### src/rtl/mem_port_arbiter.sv
// Arbiter sharing one memory port between instruction fetch and the LSU.
// Round-robin on contention, one outstanding transaction, registered
// responses, and a watchdog that force-completes unanswered transactions.
module mem_port_arbiter #(
    parameter int unsigned DATA_WIDTH      = 32,
    parameter int unsigned BYTE_DATA_WIDTH = 4,
    parameter int unsigned TIMEOUT_CYCLES  = 255,
    parameter int unsigned CNT_WIDTH       = 8
) (
    input  logic                       clk,
    input  logic                       rst,
    input  logic                       inst_req,
    input  logic [DATA_WIDTH-1:0]      inst_addr,
    output logic                       inst_valid,
    output logic [DATA_WIDTH-1:0]      inst_data,
    input  logic                       data_req,
    input  logic                       data_we,
    input  logic [BYTE_DATA_WIDTH-1:0] byte_enable,
    input  logic [DATA_WIDTH-1:0]      data_addr,
    input  logic [DATA_WIDTH-1:0]      wdata,
    output logic                       data_valid,
    output logic [DATA_WIDTH-1:0]      rdata,
    output logic                       mem_req,
    output logic                       mem_we,
    output logic [BYTE_DATA_WIDTH-1:0] mem_be,
    output logic [DATA_WIDTH-1:0]      mem_addr,
    output logic [DATA_WIDTH-1:0]      mem_wdata,
    input  logic                       mem_valid,
    input  logic [DATA_WIDTH-1:0]      mem_rdata,
    output logic                       bus_error
);

    typedef enum logic [1:0] {
        IDLE,
        BUSY_I,
        BUSY_D,
        DONE
    } state_t;

    typedef enum logic {
        PORT_INST,
        PORT_DATA
    } port_t;

    // Watchdog compares against limit-1 so the timeout is taken in the
    // TIMEOUT_CYCLES-th BUSY cycle rather than one cycle later.
    localparam logic [CNT_WIDTH-1:0] WD_LAST = CNT_WIDTH'(TIMEOUT_CYCLES - 1);

    state_t               state_q;
    state_t               state_d;
    port_t                last_grant_q;
    logic [CNT_WIDTH-1:0] wd_q;
    logic                 timed_out_q;

    logic busy;
    logic grant_inst;
    logic grant_data;
    logic timeout_hit;
    logic complete;

    // Grant and completion conditions shared by the FSM and the datapath
    always_comb begin
        busy        = (state_q == BUSY_I) || (state_q == BUSY_D);
        grant_inst  = (state_q == IDLE) && inst_req &&
                      (!data_req || (last_grant_q == PORT_DATA));
        grant_data  = (state_q == IDLE) && data_req && !grant_inst;
        timeout_hit = busy && !mem_valid && (wd_q == WD_LAST);
        complete    = busy && (mem_valid || timeout_hit);
    end

    // State register
    always_ff @(posedge clk or negedge rst) begin
        if (!rst) begin
            state_q <= IDLE;
        end else begin
            state_q <= state_d;
        end
    end

    // Next-state logic
    always_comb begin
        state_d = state_q;
        unique case (state_q)
            IDLE: begin
                if (grant_inst) begin
                    state_d = BUSY_I;
                end else if (grant_data) begin
                    state_d = BUSY_D;
                end
            end
            BUSY_I, BUSY_D: begin
                if (complete) begin
                    state_d = DONE;
                end
            end
            DONE: state_d = IDLE;
            default: state_d = IDLE;
        endcase
    end

    // Moore outputs decoded from the state and grant registers
    always_comb begin
        mem_req    = busy;
        inst_valid = (state_q == DONE) && (last_grant_q == PORT_INST);
        data_valid = (state_q == DONE) && (last_grant_q == PORT_DATA);
        bus_error  = (state_q == DONE) && timed_out_q;
    end

    // Request latching at grant, response capture at completion
    always_ff @(posedge clk or negedge rst) begin
        if (!rst) begin
            last_grant_q <= PORT_DATA;
            mem_we       <= 1'b0;
            mem_be       <= '0;
            mem_addr     <= '0;
            mem_wdata    <= '0;
            inst_data    <= '0;
            rdata        <= '0;
            timed_out_q  <= 1'b0;
        end else begin
            if (grant_inst) begin
                last_grant_q <= PORT_INST;
                mem_we       <= 1'b0;
                mem_be       <= '1;
                mem_addr     <= inst_addr;
                mem_wdata    <= '0;
            end else if (grant_data) begin
                last_grant_q <= PORT_DATA;
                mem_we       <= data_we;
                mem_be       <= byte_enable;
                mem_addr     <= data_addr;
                mem_wdata    <= wdata;
            end
            if (complete) begin
                timed_out_q <= timeout_hit;
                if (last_grant_q == PORT_INST) begin
                    inst_data <= timeout_hit ? '0 : mem_rdata;
                end else begin
                    rdata <= timeout_hit ? '0 : mem_rdata;
                end
            end
        end
    end

    // Watchdog: counts unanswered BUSY cycles, cleared in DONE
    always_ff @(posedge clk or negedge rst) begin
        if (!rst) begin
            wd_q <= '0;
        end else if (state_q == DONE) begin
            wd_q <= '0;
        end else if (busy && !mem_valid) begin
            wd_q <= wd_q + 1'b1;
        end
    end

endmodule

### config.mk
export PLATFORM = asap7
export DESIGN_NAME = mem_port_arbiter
export DESIGN_NICKNAME = d
export VERILOG_FILES = /design/src/rtl/mem_port_arbiter.sv
export SDC_FILE = /design/constraint.sdc
export NUM_CORES = 1
export LEC_CHECK = 0
export BUFFER_PORTS_ARGS = -buffer_cell BUFx2_ASAP7_75t_R
export CORE_MARGIN = 2
export CORE_UTILIZATION = 40
export CORNER = BC
export CTS_CLUSTER_SIZE = 14
export DETAILED_ROUTE_END_ITERATION = 8
export PLACE_DENSITY = 0.67
export SLEW_MARGIN = 20
export SYNTH_ARGS = -nofsm -noshare
export SYNTH_HDL_FRONTEND = slang
export SYNTH_SLANG_ARGS = --single-unit
### constraint.sdc
# times in ps, capacitances in fF
create_clock -name clk -period 210 [get_ports clk]
set_clock_uncertainty 10 [all_clocks]
set_input_delay 42 -clock clk [delete_from_list [all_inputs] [get_ports clk]]
set_output_delay 42 -clock clk [all_outputs]
set_load 10 [all_outputs]
### asap7_excerpts/config.mk
# Excerpt of asap7/config.mk
# The design's config.mk overrides what is set with ?=.
export DONT_USE_CELLS          = *x1p*_ASAP7* *xp*_ASAP7*
export DONT_USE_CELLS          += SDF* ICG*
export MIN_ROUTING_LAYER       ?= M2
export MIN_CLK_ROUTING_LAYER   ?= M4
export MAX_ROUTING_LAYER       ?= M7
### asap7_excerpts/tech.lef
# Excerpt of asap7/lef/asap7_tech_1x_201209.lef
LAYER M2
  TYPE ROUTING ;
  DIRECTION HORIZONTAL ;
  WIDTH 0.018 ;
  PITCH 0.045 0.036 ;
END M2
LAYER M3
  TYPE ROUTING ;
  DIRECTION VERTICAL ;
  PITCH 0.036 ;
  WIDTH 0.018 ;
END M3
LAYER M4
  TYPE ROUTING ;
  DIRECTION HORIZONTAL ;
  PITCH 0.048 ;
  WIDTH 0.024 ;
END M4
LAYER M5
  TYPE ROUTING ;
  DIRECTION VERTICAL ;
  PITCH 0.048 ;
  WIDTH 0.024 ;
END M5
LAYER M6
  TYPE ROUTING ;
  DIRECTION HORIZONTAL ;
  PITCH 0.064 ;
  WIDTH 0.032 ;
END M6
LAYER M7
  TYPE ROUTING ;
  DIRECTION VERTICAL ;
  PITCH 0.064 ;
  WIDTH 0.032 ;
  TYPE ROUTING ;
  DIRECTION VERTICAL ;
END M7
# Excerpt of asap7/lef/asap7sc7p5t_28_R_1x_220121a.lef
SITE asap7sc7p5t
  CLASS CORE ;
  SIZE 0.054 BY 0.270 ;
END asap7sc7p5t
### asap7_excerpts/setRC.tcl
# Excerpt of asap7/setRC.tcl
# kohm/um and fF/um, for estimates until the routed wires are extracted.
set_layer_rc -layer M2 -resistance 4.62311E-02 -capacitance 1.84542E-01
set_layer_rc -layer M3 -resistance 3.63251E-02 -capacitance 1.53955E-01
set_layer_rc -layer M4 -resistance 2.03083E-02 -capacitance 1.89434E-01
set_layer_rc -layer M5 -resistance 1.93005E-02 -capacitance 1.71593E-01
set_layer_rc -layer M6 -resistance 1.18619E-02 -capacitance 1.76146E-01
set_layer_rc -layer M7 -resistance 1.25311E-02 -capacitance 1.47030E-01
set_wire_rc -signal -resistance 3.23151E-02 -capacitance 1.73323E-01
set_wire_rc -clock -resistance 5.13971E-02 -capacitance 1.44549E-01
### asap7_excerpts/cells.lib
/* Excerpt of the cell library that the flow read, with its values unchanged. Cells: for some kinds
   of gate, the type with the most instances after synthesis (run 1). It also covers part of the
   worst setup path after synthesis (run 1). Some of that path's arcs have their delay table, with
   only the index points near the path's slews and loads. Further tables are examples, with their
   first few index points only. All files have the units and conditions of the first. Other cells,
   attributes and tables are omitted. */
/* asap7/lib/NLDM/asap7sc7p5t_AO_RVT_FF_nldm_211120.lib.gz */
library (asap7sc7p5t_AO_RVT_FF_nldm_211120) {
  delay_model : table_lookup;
  capacitive_load_unit (1,ff);
  leakage_power_unit : "1pW";
  time_unit : "1ps";
  voltage_unit : "1V";
  input_threshold_pct_fall : 50;
  input_threshold_pct_rise : 50;
  nom_temperature : 0;
  nom_voltage : 0.77;
  output_threshold_pct_fall : 50;
  output_threshold_pct_rise : 50;
  slew_lower_threshold_pct_fall : 10;
  slew_lower_threshold_pct_rise : 10;
  slew_upper_threshold_pct_fall : 90;
  slew_upper_threshold_pct_rise : 90;
  operating_conditions (PVT_0P77V_0C) {
    process : 1;
    temperature : 0;
    voltage : 0.77;
  }
  cell (AO32x1_ASAP7_75t_R) {
    area : 0.11664;
    leakage_power () {
      value : 81.0493;
    }
    pin (Y) {
      direction : output;
      function : "(A1 * A2 * A3) + (B1 * B2)";
      max_capacitance : 46.08;
    }
    pin (A1) {
      direction : input;
      capacitance : 0.555933;
      rise_capacitance : 0.551033;
      fall_capacitance : 0.555933;
    }
    pin (A2) {
      direction : input;
      capacitance : 0.469737;
      rise_capacitance : 0.469737;
      fall_capacitance : 0.466388;
    }
    pin (A3) {
      direction : input;
      capacitance : 0.517448;
      rise_capacitance : 0.517448;
      fall_capacitance : 0.513832;
    }
    pin (B1) {
      direction : input;
      capacitance : 0.485909;
      rise_capacitance : 0.485159;
      fall_capacitance : 0.485909;
    }
    pin (B2) {
      direction : input;
      capacitance : 0.443089;
      rise_capacitance : 0.443089;
      fall_capacitance : 0.437955;
    }
  }
}
/* asap7/lib/NLDM/asap7sc7p5t_INVBUF_RVT_FF_nldm_220122.lib.gz */
library (asap7sc7p5t_INVBUF_RVT_FF_nldm_211120) {
  lu_table_template (delay_template_7x7_x1) {
    variable_1 : input_net_transition;
    variable_2 : total_output_net_capacitance;
  }
  cell (BUFx4f_ASAP7_75t_R) {
    area : 0.11664;
    pin (Y) {
      direction : output;
      function : "A";
      max_capacitance : 184.32;
      timing () {
        related_pin : "A";
        timing_sense : positive_unate;
        timing_type : combinational;
        cell_rise (delay_template_7x7_x1) {
          index_1 ("10, 20");
          index_2 ("2.88, 5.76, 11.52");
          values ( \
            "13.8758, 16.171, 20.2855", \
            "16.5135, 18.815, 22.9114" \
          );
        }
      }
    }
    pin (A) {
      direction : input;
      capacitance : 1.08995;
      rise_capacitance : 1.08995;
      fall_capacitance : 1.08939;
    }
  }
  cell (INVx1_ASAP7_75t_R) {
    area : 0.04374;
    leakage_power () {
      value : 32.6162;
    }
    pin (Y) {
      direction : output;
      function : "!A";
      max_capacitance : 46.08;
    }
    pin (A) {
      direction : input;
      capacitance : 0.683716;
      rise_capacitance : 0.683678;
      fall_capacitance : 0.683716;
    }
  }
  cell (INVx2_ASAP7_75t_R) {
    area : 0.05832;
    pin (Y) {
      direction : output;
      function : "!A";
      max_capacitance : 92.16;
      timing () {
        related_pin : "A";
        timing_sense : negative_unate;
        timing_type : combinational;
        cell_rise (delay_template_7x7_x1) {
          index_1 ("10, 20, 40, 80");
          index_2 ("5.76, 11.52");
          values ( \
            "12.3304, 19.9639", \
            "15.8389, 23.4689", \
            "21.1601, 30.3434", \
            "28.4331, 40.8575" \
          );
        }
      }
    }
    pin (A) {
      direction : input;
      capacitance : 1.32045;
      rise_capacitance : 1.31949;
      fall_capacitance : 1.32045;
    }
  }
}
/* asap7/lib/NLDM/asap7sc7p5t_OA_RVT_FF_nldm_211120.lib.gz */
library (asap7sc7p5t_OA_RVT_FF_nldm_211120) {
  cell (OAI21x1_ASAP7_75t_R) {
    area : 0.11664;
    leakage_power () {
      value : 91.5746;
    }
    pin (Y) {
      direction : output;
      function : "(!A1 * !A2) + (!B)";
      max_capacitance : 46.08;
    }
    pin (A1) {
      direction : input;
      capacitance : 1.23921;
      rise_capacitance : 1.23921;
      fall_capacitance : 1.22492;
    }
    pin (A2) {
      direction : input;
      capacitance : 1.07892;
      rise_capacitance : 1.07761;
      fall_capacitance : 1.07892;
    }
    pin (B) {
      direction : input;
      capacitance : 1.37889;
      rise_capacitance : 1.37827;
      fall_capacitance : 1.37889;
    }
  }
}
/* asap7/lib/NLDM/asap7sc7p5t_SIMPLE_RVT_FF_nldm_211120.lib.gz */
library (asap7sc7p5t_SIMPLE_RVT_FF_nldm_250407) {
  lu_table_template (delay_template_7x7) {
    variable_1 : input_net_transition;
    variable_2 : total_output_net_capacitance;
  }
  cell (AND3x1_ASAP7_75t_R) {
    area : 0.08748;
    pin (Y) {
      direction : output;
      function : "(A * B * C)";
      max_capacitance : 46.08;
      timing () {
        related_pin : "C";
        timing_sense : positive_unate;
        timing_type : combinational;
        cell_rise (delay_template_7x7) {
          index_1 ("20, 40, 80");
          index_2 ("0.72, 1.44");
          values ( \
            "19.0026, 21.6116", \
            "20.7297, 23.4116", \
            "23.4045, 26.1564" \
          );
        }
      }
    }
    pin (A) {
      direction : input;
      capacitance : 0.653322;
      rise_capacitance : 0.652422;
      fall_capacitance : 0.653322;
    }
    pin (B) {
      direction : input;
      capacitance : 0.612447;
      rise_capacitance : 0.612447;
      fall_capacitance : 0.601276;
    }
    pin (C) {
      direction : input;
      capacitance : 0.645417;
      rise_capacitance : 0.645417;
      fall_capacitance : 0.633478;
    }
  }
  cell (NAND2x1_ASAP7_75t_R) {
    area : 0.08748;
    pin (Y) {
      direction : output;
      function : "(!A) + (!B)";
      max_capacitance : 46.08;
      timing () {
        related_pin : "B";
        timing_sense : negative_unate;
        timing_type : combinational;
        cell_fall (delay_template_7x7) {
          index_1 ("10, 20, 40");
          index_2 ("0.72, 1.44");
          values ( \
            "6.2146, 8.04685", \
            "7.52647, 9.95867", \
            "9.01385, 12.2779" \
          );
        }
      }
    }
    pin (A) {
      direction : input;
      capacitance : 1.07898;
      rise_capacitance : 1.07898;
      fall_capacitance : 1.04531;
    }
    pin (B) {
      direction : input;
      capacitance : 1.08055;
      rise_capacitance : 1.07894;
      fall_capacitance : 1.08055;
    }
  }
  cell (OR3x1_ASAP7_75t_R) {
    area : 0.08748;
    cell_leakage_power : 72.8067;
    leakage_power () {
      value : 72.8067;
    }
    pin (Y) {
      direction : output;
      function : "(A) + (B) + (C)";
      max_capacitance : 46.08;
    }
    pin (A) {
      direction : input;
      capacitance : 0.653695;
      rise_capacitance : 0.653695;
      fall_capacitance : 0.652467;
    }
    pin (B) {
      direction : input;
      capacitance : 0.613187;
      rise_capacitance : 0.60146;
      fall_capacitance : 0.613187;
    }
    pin (C) {
      direction : input;
      capacitance : 0.646268;
      rise_capacitance : 0.633163;
      fall_capacitance : 0.646268;
    }
  }
}
/* asap7/lib/NLDM/asap7sc7p5t_SEQ_RVT_FF_nldm_220123.lib */
library (asap7sc7p5t_SEQ_RVT_FF_nldm_220123) {
  power_lut_template (passive_power_template_7x1) {
    variable_1 : input_transition_time;
  }
  cell (DFFASRHQNx1_ASAP7_75t_R) {
    area : 0.37908;
    leakage_power () {
      value : 190.671;
    }
    pin (QN) {
      direction : output;
      function : "IQN";
      max_capacitance : 46.08;
    }
    pin (CLK) {
      direction : input;
      capacitance : 0.503152;
      rise_capacitance : 0.503152;
      fall_capacitance : 0.502958;
      internal_power () {
        when : "(!D * !RESETN * !SETN * !QN)";
        rise_power (passive_power_template_7x1) {
          index_1 ("5, 10");
          values ( \
            "0.3345, 0.32966" \
          );
        }
      }
    }
    pin (D) {
      direction : input;
      capacitance : 0.623429;
      rise_capacitance : 0.623429;
      fall_capacitance : 0.620511;
    }
    pin (RESETN) {
      direction : input;
      capacitance : 0.802909;
      rise_capacitance : 0.802909;
      fall_capacitance : 0.800303;
    }
    pin (SETN) {
      direction : input;
      capacitance : 1.16446;
      rise_capacitance : 1.16211;
      fall_capacitance : 1.16446;
    }
    ff (IQN,IQNN) {
      clear : "!SETN";
      clocked_on : "CLK";
      next_state : "!D";
      preset : "!RESETN";
    }
  }
}
# == Use of the excerpt's cells after synthesis (run 1) ==
# synth_cells_by_type
cell,count,area_um2
DFFASRHQNx1,145,54.967
INVx1,145,6.342
OR3x1,71,6.211
AO32x1,65,7.582
OAI21x1,36,4.199
NAND2x1,36,3.149
BUFx4f,6,0.700
AND3x1,4,0.350
INVx2,1,0.058
types not in the excerpt (21),116,11.620
total,625,95.178

# == Cell delays on the worst setup path before layout (run 1) ==
# Ideal clock, no wire load.
# synth_path_start
path_kind,reg-to-reg
launch_clk_at_ps,0.0
# synth_path_arcs
cell,arc,edge_in_out,input_slew_ps,fanout,load_cap_fF,cell_delay_ps,t_out_ps
DFFASRHQNx1,CLK -> QN,rise -> rise,0.0,1,1.33,38.4,38.4
BUFx6f,A -> Y,rise -> rise,17.7,9,7.25,17.2,55.6
XNOR2x2,A -> Y,rise -> fall,10.9,8,7.04,34.5,90.1
INVx2,A -> Y,fall -> rise,22.1,3,11.22,23.8,113.9
AND3x1,C -> Y,rise -> rise,36.4,1,0.69,20.3,134.2
BUFx3,A -> Y,rise -> rise,9.4,5,5.43,17.2,151.4
BUFx4f,A -> Y,rise -> rise,14.0,10,10.79,20.8,172.2
NAND2x1,B -> Y,rise -> fall,19.3,1,1.38,9.6,181.8
OAI21x1,B -> Y,fall -> rise,12.4,1,0.62,6.0,187.8
# synth_path_end
t_arrival_ps,187.8
required_ps,184.7
path_slack_ps,-3.1

==> flow_summary.yaml, run 1 <==
yosys:
  ys_seq_area_frac: 0.578
  avgSynthCellArea_um2: 0.152
  yosys_warnings: 1
  synthCells: 625
  syn_area_um2: 95.2
  yosysUniqueCellTypes: 30
  ys_ff_latch: 145
floorplan:
  start_util: 0.410
  dieArea_um2: 377
  rows: 56
  core_um2: 232
  die_w_um: 19.4
  io_pins: 275
  die_y_um: 19.4
detailed_routing:
  num_vias: 8399
  via_per_inst: 6.35
  drt-initial-drc-count: 273
  antenna_left: 0
  drc: 0
  wirelength_um: 2880
  dr.pass1.iters: 4
  wl_per_cell_um: 2.18
place:
  io_buffers: 274
  numPlacedInstances: 1139
  hpwl_um: 2040
  preCtsSetupSlack_ps: 4.96
  place_congestion: 0.562
cts:
  clk_pin_slew_ps: 15
  cts_tree: "built"
  cts.sinks: 145
  ctsHtreeMaxLevel: 4
  cts-root-buf: "BUFx4"
  ctsLongestPathBuffers: 2
  cts_inserted_buffers: 17
  clk_latency_ps: 61
pwr:
  p_int_uw: 3620
  ir_drop_v: 0.0161
  switching_power_uw: 3490
  power.density_nw_per_um2: 50100
  p_seq_frac: 0.270
  combPwrFrac: 0.581
  p_clk_frac: 0.148
  leakagePower_uw: 0.0667
  swShare: 0.490
grt:
  grtUsagem3: 0.152
  grt_overflow: 0
  track_usage: 0.0885
  use_m4: 0.0643
  grt_pass1_vias: 7610
  use_m2: 0.190
  grt_pass1_wl_um: 4340
  grt_busiest_layer: "M2"
  grt_max_degree: 39
finish:
  diodes: 0
  areaGrowthSynthToFinish_pct: 49.1
  fin_util: 0.612
  final_cells: 1323
  num-nets-final: 1337
  nFillCells: 1214
  drive_above_1_share: 0.451
timing:
  finalSetupViolations: 8
  slew_headroom: 0.708
  fmax_mhz: 4470
  setup_ws_ps: -13.7
  hold_viol: 0
  worstMarginPinSlew_ps: 93.6
  period_needed_ps: 224
  period_share: 1.07
  slew_violations: 0
  grt_setup_unrepaired: "yes"
run:
  maxCapViolations: 0
setup_path:
  cp.required_ps: 158
  cp_data_arrival_time_ps: 172
  timing.rr.start: "state_q[0]$_DFFE_PN0P_"
  start_kind: "flop"
  critPathMaxFanout: 4
  path_class: "flop to primary output"
  cp-end-kind: "primary output"
  startpoint: "state_q[0]$_DFFE_PN0P_"
run_status:
  run_status: "complete, but fails checks"
  violations: "setup timing"
hold_path:
  hp-start: "inst_addr[13]"
  hold_path_class: "input pin to flop"
-- cell type report --
cell class              count  area [um^2]  area share
inverters                 146         6.43      0.0453
flip-flops and latches    145         55.0       0.387
multi-input cells         287         30.2       0.213
tie cells                 145         6.34      0.0447
clock inverters             9        0.831     0.00586
well taps                 112         3.27      0.0230
repair buffers            457         35.5       0.250
clock buffers              22         4.37      0.0308
-- kinds of logic after synthesis --
family                    Yosys count  synth area share
other                               1          0.000460
AOI/OAI and AO/OA                 153             0.188
DFF                               145             0.578
and+or+nand+nor                   132             0.123
xor gates and xnor gates            2           0.00337
buffers and inverters             192             0.107
-- worst paths after layout --
path                                                 end  slack, ps  depth (start not counted)
worst min register to register     rdata[20]$_DFFE_PN0P_         28                          1
worst max-delay path                             mem_req        -14                          3
max in group asynchronous            wd_q[1]$_DFFE_PN0P_        127                          5
worst max register to register  mem_addr[21]$_DFFE_PN0P_         -1                          6
min in group asynchronous       last_grant_q$_DFFE_PN1P_          8                          4
worst min-delay path            mem_addr[13]$_DFFE_PN0P_          7                          3
-- synthesized netlist by cell type (all sizes together) --
library cell,number,area (um^2)
OR5,1,0.117
NOR2,7,0.612
OR4,1,0.102
OA21,3,0.306
AO32,65,7.58
DFFASRHQN,145,55.0
AOI22,4,0.583
OR2,5,0.437
OA211,35,4.08
NOR3,1,0.160
AND3,4,0.350
AO221,2,0.292
AO21,6,0.525
AND2,5,0.496
TIEHI,1,0.0437
BUF,46,3.81
INV,146,6.40
NAND2,36,3.15
XNOR2,1,0.160
OR3,72,6.31
OA31,1,0.219
OAI21,36,4.20
XOR2,1,0.160
AOI21,1,0.117
-- through the flow --
| stage | instance area, um^2 | TNS (ps) | hold slack, ps | power (uW) |
|---|---|---|---|---|
| 2_1_floorplan | 101 | 0 | 6.21 | 5050 |
| 3_3_place_gp | 124 | 0 | 27.8 | 5900 |
| 3_5_place_dp | 124 | 0 | 28.2 | 5920 |
| 4_1_cts | 141 | -61.6 | 4.47 | 7090 |
| 5_1_grt | 142 | -154 | 2.94 | 7310 |
| 6_report | 142 | -48.8 | 6.81 | 7110 |
-- placed cells by master (no fill, tap or decap), drive strengths merged, types with 2 or more instances in the layout --
cell,Yosys,layout
OA211,35,35
AOI22,4,4
TIEHI,1,145
BUF,46,479
OR3,72,72
NAND2,36,36
AND3,4,4
NOR2,7,7
INV,146,155
OAI21,36,36
AO221,2,2
AND2,5,5
DFFASRHQN,145,145
AO21,6,6
OR2,5,5
AO32,65,65
OA21,3,3
-- critical path: stages, from the launching register on --
cell	delay, ps
DFFASRHQNx1	51
XNOR2x2	33
INVx3	8
BUFx6f	15
-- layer usage --
metal | vias up | wire (um)
M2 | 4490 | 1020
M3 | 675 | 1210
M1 | 3104 | -
M7 | - | 0
M6 | 0 | 0
M4 | 130 | 475
M5 | 0 | 173
-- sequential cells by signal, indices dropped and copies added (netlist names) --
| signal | count |
|---|---|
| mem_be | 4 |
| mem_addr | 32 |
| mem_we | 1 |
| rdata | 32 |
| inst_data | 32 |
| timed_out_q | 1 |
| last_grant_q | 1 |
| wd_q | 8 |
| state_q | 2 |
| mem_wdata | 32 |
-- repair_timing --
| item | in CTS | in global routing |
|---|---|---|
| cloned | 0 | 3 |
| setup endpoints to repair | 4 | 61 |
| endpoints found under the hold margin | 124 | 0 |
| gates resized for setup | 14 | 16 |
| setup buffers | 4 | 3 |
| pin swaps | 2 | 28 |
| hold buffers | 143 | 0 |
-- power groups by stage --
stage                     clock (uW)  sequential, uW  combinational, uW
after floorplan                    0            1910               3140
after global placement             0            1940               3960
after detailed placement           0            1950               3970
after CTS                       1060            1920               4100
after global routing            1100            1940               4270
final                           1060            1920               4130
No activity file was read; power rests on OpenSTA's default activity.
==> run 2: changes to the inputs <==
Settings changed: PLACE_DENSITY 0.67 to 0.65.
==> run 2 against run 1 <==
Net effect:
- the flow still finishes with violations (setup timing)
- routed wire length fell by 1.9%
- register-to-register slack gained 4 ps
- clock-buffer cell count decreased by 2
- clock power is 9% lower
- non-clock buffer count down 1
- maximum frequency is 1.6% lower
- first-iteration DRC count is 5.9% higher
- worst setup slack lost 3.6 ps
- sequential share of layout area about the same
- combinational power is essentially flat
- via count up 0.50%
- critical path depth rose by 1
==> flow_summary.yaml, run 2 (same netlist as run 1, synthesis figures left out) <==
run_status:
  run_status: "complete, but fails checks"
  violations: "setup timing"
setup_path:
  cp-end-kind: "primary output"
  timing.rr.start: "wd_q[2]$_DFFE_PN0P_"
  rr_worst_depth: 6
  cp.required_ps: 158
  critPathMaxFanout: 3
  start_kind: "flop"
  critical_path.max_stage_delay_ps: 46
  cp_cell_sequence: "BUFx3 -> XNOR2x2 -> INVx3 -> BUFx6f"
  critPathTopFamily: "flip-flops"
  rrSetupSlack_ps: 3
  path_buf_inv: 3
  reg2reg_to: "inst_data[31]$_DFFE_PN0P_"
  cp_data_arrival_time_ps: 175
  path_class: "flop to primary output"
  cp_slowest_cell: "DFFASRHQNx1"
detailed_routing:
  drt-initial-drc-count: 289
  via_per_inst: 6.39
  wirelength_um: 2820
  num_vias: 8441
  drc: 0
  wl_per_cell_um: 2.14
  dr.pass1.iters: 4
  antenna_left: 0
finish:
  areaGrowthSynthToFinish_pct: 49.1
  drive_above_1_share: 0.450
  final_common_cell: "BUFx2"
  diodes: 0
  num-nets-final: 1336
  layout_common_cells: "BUFx2 (412), INVx1 (145), DFFASRHQNx1 (145), TIEHIx1 (145), OR3x1 (71)"
grt:
  grt_overflow: 0
  grt_pass1_vias: 7617
  grt_max_degree: 45
  track_usage: 0.0867
  grt_pass1_wl_um: 4260
pwr:
  combPwrFrac: 0.590
  leakagePower_uw: 0.0668
  switching_power_uw: 3480
  p_int_uw: 3560
  ir_drop_v: 0.0159
  p_clk_frac: 0.137
  p_seq_frac: 0.272
  swShare: 0.494
  power.density_nw_per_um2: 49600
floorplan:
  die_w_um: 19.4
  io_pins: 275
  die_y_um: 19.4
  rows: 56
  dieArea_um2: 377
  core_um2: 232
  start_util: 0.410
place:
  hpwl_um: 2020
  place_congestion: 0.555
  preCtsSetupSlack_ps: 7.29
  io_buffers: 274
timing:
  worstMarginPinSlew_ps: 71.0
  fin_hold_ws_ps: 5.23
  grt_setup_unrepaired: "yes"
  slew_headroom: 0.778
  hold_viol: 0
  period_needed_ps: 227
  setup_ws_ps: -17.3
  finalSetupViolations: 4
  fmax_mhz: 4400
  period_share: 1.08
  slew_violations: 0
cts:
  cts-root-buf: "BUFx4"
  cts_inserted_buffers: 17
  cts.sinks: 145
  clk_pin_slew_ps: 11
  ctsLongestPathBuffers: 2
  clk_latency_ps: 63
  cts_tree: "built"
  ctsHtreeMaxLevel: 4
hold_path:
  hold_path_end: "timed_out_q$_DFFE_PN0P_"
  hold_depth: 3
  hold_path_class: "input pin to flop"
  hp-start: "mem_valid"
run:
  maxCapViolations: 0
-- run 2: changes by cell type in the layout (fill, tap and decap cells not counted), sizes merged --
cell / previous run / this run
INV: 155 / 157
BUF: 479 / 476
-- run 2: cell type report --
class | instances | area [um^2]
clock buffers | 20 | 3.75
flip-flops and latches | 145 | 55.0
clock inverters | 11 | 0.977
multi-input cells | 287 | 30.3
well taps | 112 | 3.27
fillers | 1303 | 90.0
repair buffers | 456 | 35.8
inverters | 146 | 6.42
tie cells | 145 | 6.34
-- run 2: power groups by stage --
stage	registers, uW	clock network (uW)	logic, uW
global placement	1940	0	3950
floorplan	1910	0	3140
detailed placement	1950	0	3960
CTS	1920	979	4100
finish	1920	968	4160
global route	1940	1010	4300
-- run 2: stage by stage --
step	utilization	instances	total power [uW]	cell area [um^2]	TNS, ps
finish	0.612	1322	7040	142	-67.5
global route	0.612	1322	7250	142	-172
CTS	0.606	1313	7000	140	-76.2
detailed placement	0.537	1138	5910	125	0
global placement	0.537	1138	5890	125	0
floorplan	-	769	5050	101	0
-- run 2: how the worst max path moves through the flow --
stage / start / endpoint / slack (ps) / depth (start not counted)
floorplan: state_q[1]$_DFFE_PN0P_ / rdata[0]$_DFFE_PN0P_ / 1 / 8
finish: state_q[0]$_DFFE_PN0P_ / mem_req / -17 / 4
detailed placement: wd_q[6]$_DFFE_PN0P_ / inst_data[22]$_DFFE_PN0P_ / 7 / 5
CTS: state_q[0]$_DFFE_PN0P_ / bus_error / -22 / 4
global placement: wd_q[6]$_DFFE_PN0P_ / inst_data[23]$_DFFE_PN0P_ / 10 / 5
global route: state_q[0]$_DFFE_PN0P_ / bus_error / -25 / 4
-- run 2: timing repair --
item / in CTS / in global routing
hold buffers: 140 / 1
resized for setup: 16 / 15
gates cloned: 0 / 3
setup buffers: 4 / 6
pin swaps: 1 / 14
setup endpoints to repair: 4 / 51
endpoints found under the hold margin: 115 / 1
-- run 2: layer usage --
metal  global-route usage  routed length, um  vias to the layer above
M1                      -                  -                     3102
M2                  0.184                958                     4485
M3                  0.150               1210                      710
M4                 0.0610                460                      144
M5                 0.0383                193                        0
M6                      0                  0                        0
M7                      0                  0                        -
-- run 2: worst register-to-register path: cells and delay by family, from the launching register on --
kind	cells	stage delay, ps
flip-flops	1	44
buffers and inverters	2	30
AO/OA/AOI/OAI	2	44
AND/OR/NAND/NOR	2	72
==> run 3: changes to the inputs <==
Settings changed: SKIP_CTS_REPAIR_TIMING from default to 1.
==> run 3 against run 2 <==
Net effect:
- the flow still finishes with violations (setup timing)
- combinational power shrank 2%
- worst setup slack worse by 5.7 ps
- sequential power hardly changed
- worst hold slack better by 0.32 ps
- critical path depth did not move
- non-clock buffer count shrank 7
- critical endpoint is now inst_valid
==> flow_summary.yaml, run 3 (same netlist as run 1, synthesis figures left out) <==
run_status:
  run_status: "complete, but fails checks"
  violations: "setup timing"
hold_path:
  hp-start: "mem_valid"
  hold_depth: 3
  hold_path_class: "input pin to flop"
  hold_path_end: "timed_out_q$_DFFE_PN0P_"
grt:
  grt_pass1_vias: 6897
  grt_pass1_wl_um: 3980
  grt_overflow: 0
  grt_max_degree: 45
  track_usage: 0.0820
setup_path:
  cp_data_arrival_time_ps: 181
  reg2reg_to: "inst_data[26]$_DFFE_PN0P_"
  timing.rr.start: "wd_q[2]$_DFFE_PN0P_"
  critPathMaxFanout: 4
  cp.required_ps: 158
  rrSetupSlack_ps: 2
  start_kind: "flop"
  rr_worst_depth: 5
  cp-end-kind: "primary output"
  path_class: "flop to primary output"
timing:
  fmax_mhz: 4290
  period_share: 1.11
  setup_ws_ps: -23.1
  period_needed_ps: 233
  finalSetupViolations: 4
  worstMarginPinSlew_ps: 72.0
  hold_viol: 0
  grt_setup_unrepaired: "yes"
  slew_violations: 0
  slew_headroom: 0.775
place:
  place_area_um2: 125
  place_congestion: 0.555
  numPlacedInstances: 1138
  hpwl_um: 2020
  io_buffers: 274
  preCtsSetupSlack_ps: 7.29
finish:
  final_cell_area_um2: 141
  areaGrowthSynthToFinish_pct: 47.9
  final_common_cell: "BUFx2"
  layout_common_cells: "BUFx2 (412), INVx1 (145), DFFASRHQNx1 (145), TIEHIx1 (145), OR3x1 (71)"
  multi_input_comb_area_um2: 30.2
  nFillCells: 1306
  final_cells: 1315
  diodes: 0
  fin_util: 0.607
  seqCellArea_um2: 55.0
  drive_above_1_share: 0.446
  num-nets-final: 1329
pwr:
  p_int_uw: 3510
  combPwrFrac: 0.586
  p_clk_frac: 0.139
  leakagePower_uw: 0.0653
  p_seq_frac: 0.275
  swShare: 0.497
  power.density_nw_per_um2: 49500
  ir_drop_v: 0.0149
  switching_power_uw: 3460
detailed_routing:
  m4_length_um: 472
  antenna_left: 0
  wl_per_cell_um: 2.12
  wirelength_um: 2780
  via_per_inst: 6.40
  drt-initial-drc-count: 297
  drc: 0
  dr.pass1.iters: 4
  drt-m2-wl_um: 945
  wl_m3_um: 1160
  num_vias: 8415
floorplan:
  start_util: 0.410
  rows: 56
  die_w_um: 19.4
  die_y_um: 19.4
  dieArea_um2: 377
  core_um2: 232
  io_pins: 275
cts:
  cts-root-buf: "BUFx4"
  clk_latency_ps: 62
  ctsLongestPathBuffers: 2
  cts_inserted_buffers: 17
  cts_tree: "built"
  cts.sinks: 145
  ctsHtreeMaxLevel: 4
  clk_pin_slew_ps: 12
run:
  maxCapViolations: 0
==> run 3: per-layer routing <==
layer | up-vias | part of all wire | track usage
M1 | 3088 | - | -
M2 | 4427 | 0.34 | 0.175
M3 | 740 | 0.42 | 0.131
M4 | 152 | 0.17 | 0.0649
M5 | 6 | 0.072 | 0.0416
M6 | 2 | 0 | 0
M7 | - | 0 | 0
==> run 3: final cells by class <==
cell class	instances	area share
Tie cell	145	0.0451
Clock inverter	11	0.00694
Tap cell	112	0.0232
Clock buffer	20	0.0266
Sequential cell	145	0.390
Multi-Input combinational cell	287	0.215
Timing Repair Buffer	449	0.247
Inverter	146	0.0456
==> run 3: worst max-delay path by stage <==
| stage | from | to | slack, ps | depth (start not counted) |
|---|---|---|---|---|
| 2_1_floorplan | state_q[1]$_DFFE_PN0P_ | rdata[0]$_DFFE_PN0P_ | 1 | 8 |
| 3_3_place_gp | wd_q[6]$_DFFE_PN0P_ | inst_data[23]$_DFFE_PN0P_ | 10 | 5 |
| 3_5_place_dp | wd_q[6]$_DFFE_PN0P_ | inst_data[22]$_DFFE_PN0P_ | 7 | 5 |
| 4_1_cts | state_q[0]$_DFFE_PN0P_ | bus_error | -49 | 4 |
| 5_1_grt | state_q[0]$_DFFE_PN0P_ | bus_error | -32 | 4 |
| 6_report | state_q[0]$_DFFE_PN0P_ | inst_valid | -23 | 4 |
==> run 3: power groups by stage <==
stage                     registers [uW]  clock network (uW)  logic [uW]
after floorplan                     1910                   0        3140
after global placement              1940                   0        3950
after detailed placement            1950                   0        3960
after CTS                           1930                 979        3970
after global routing                1940                1010        4220
final                               1920                 968        4080
==> run 3: worst max-delay path: stages (launching register included) <==
cell         delay [ps]
DFFASRHQNx1          50
BUFx3                20
OR2x6                22
NOR2x2                8
BUFx6f               16
==> run 3: per-stage QoR <==
stage / setup TNS, ps / total power, uW / hold slack [ps]
floorplan: 0 / 5050 / 6.21
global placement: 0 / 5890 / 27.8
detailed placement: 0 / 5910 / 28.1
CTS: -180 / 6870 / -28.9
global route: -132 / 7170 / 1.89
finish: -85.8 / 6970 / 5.55
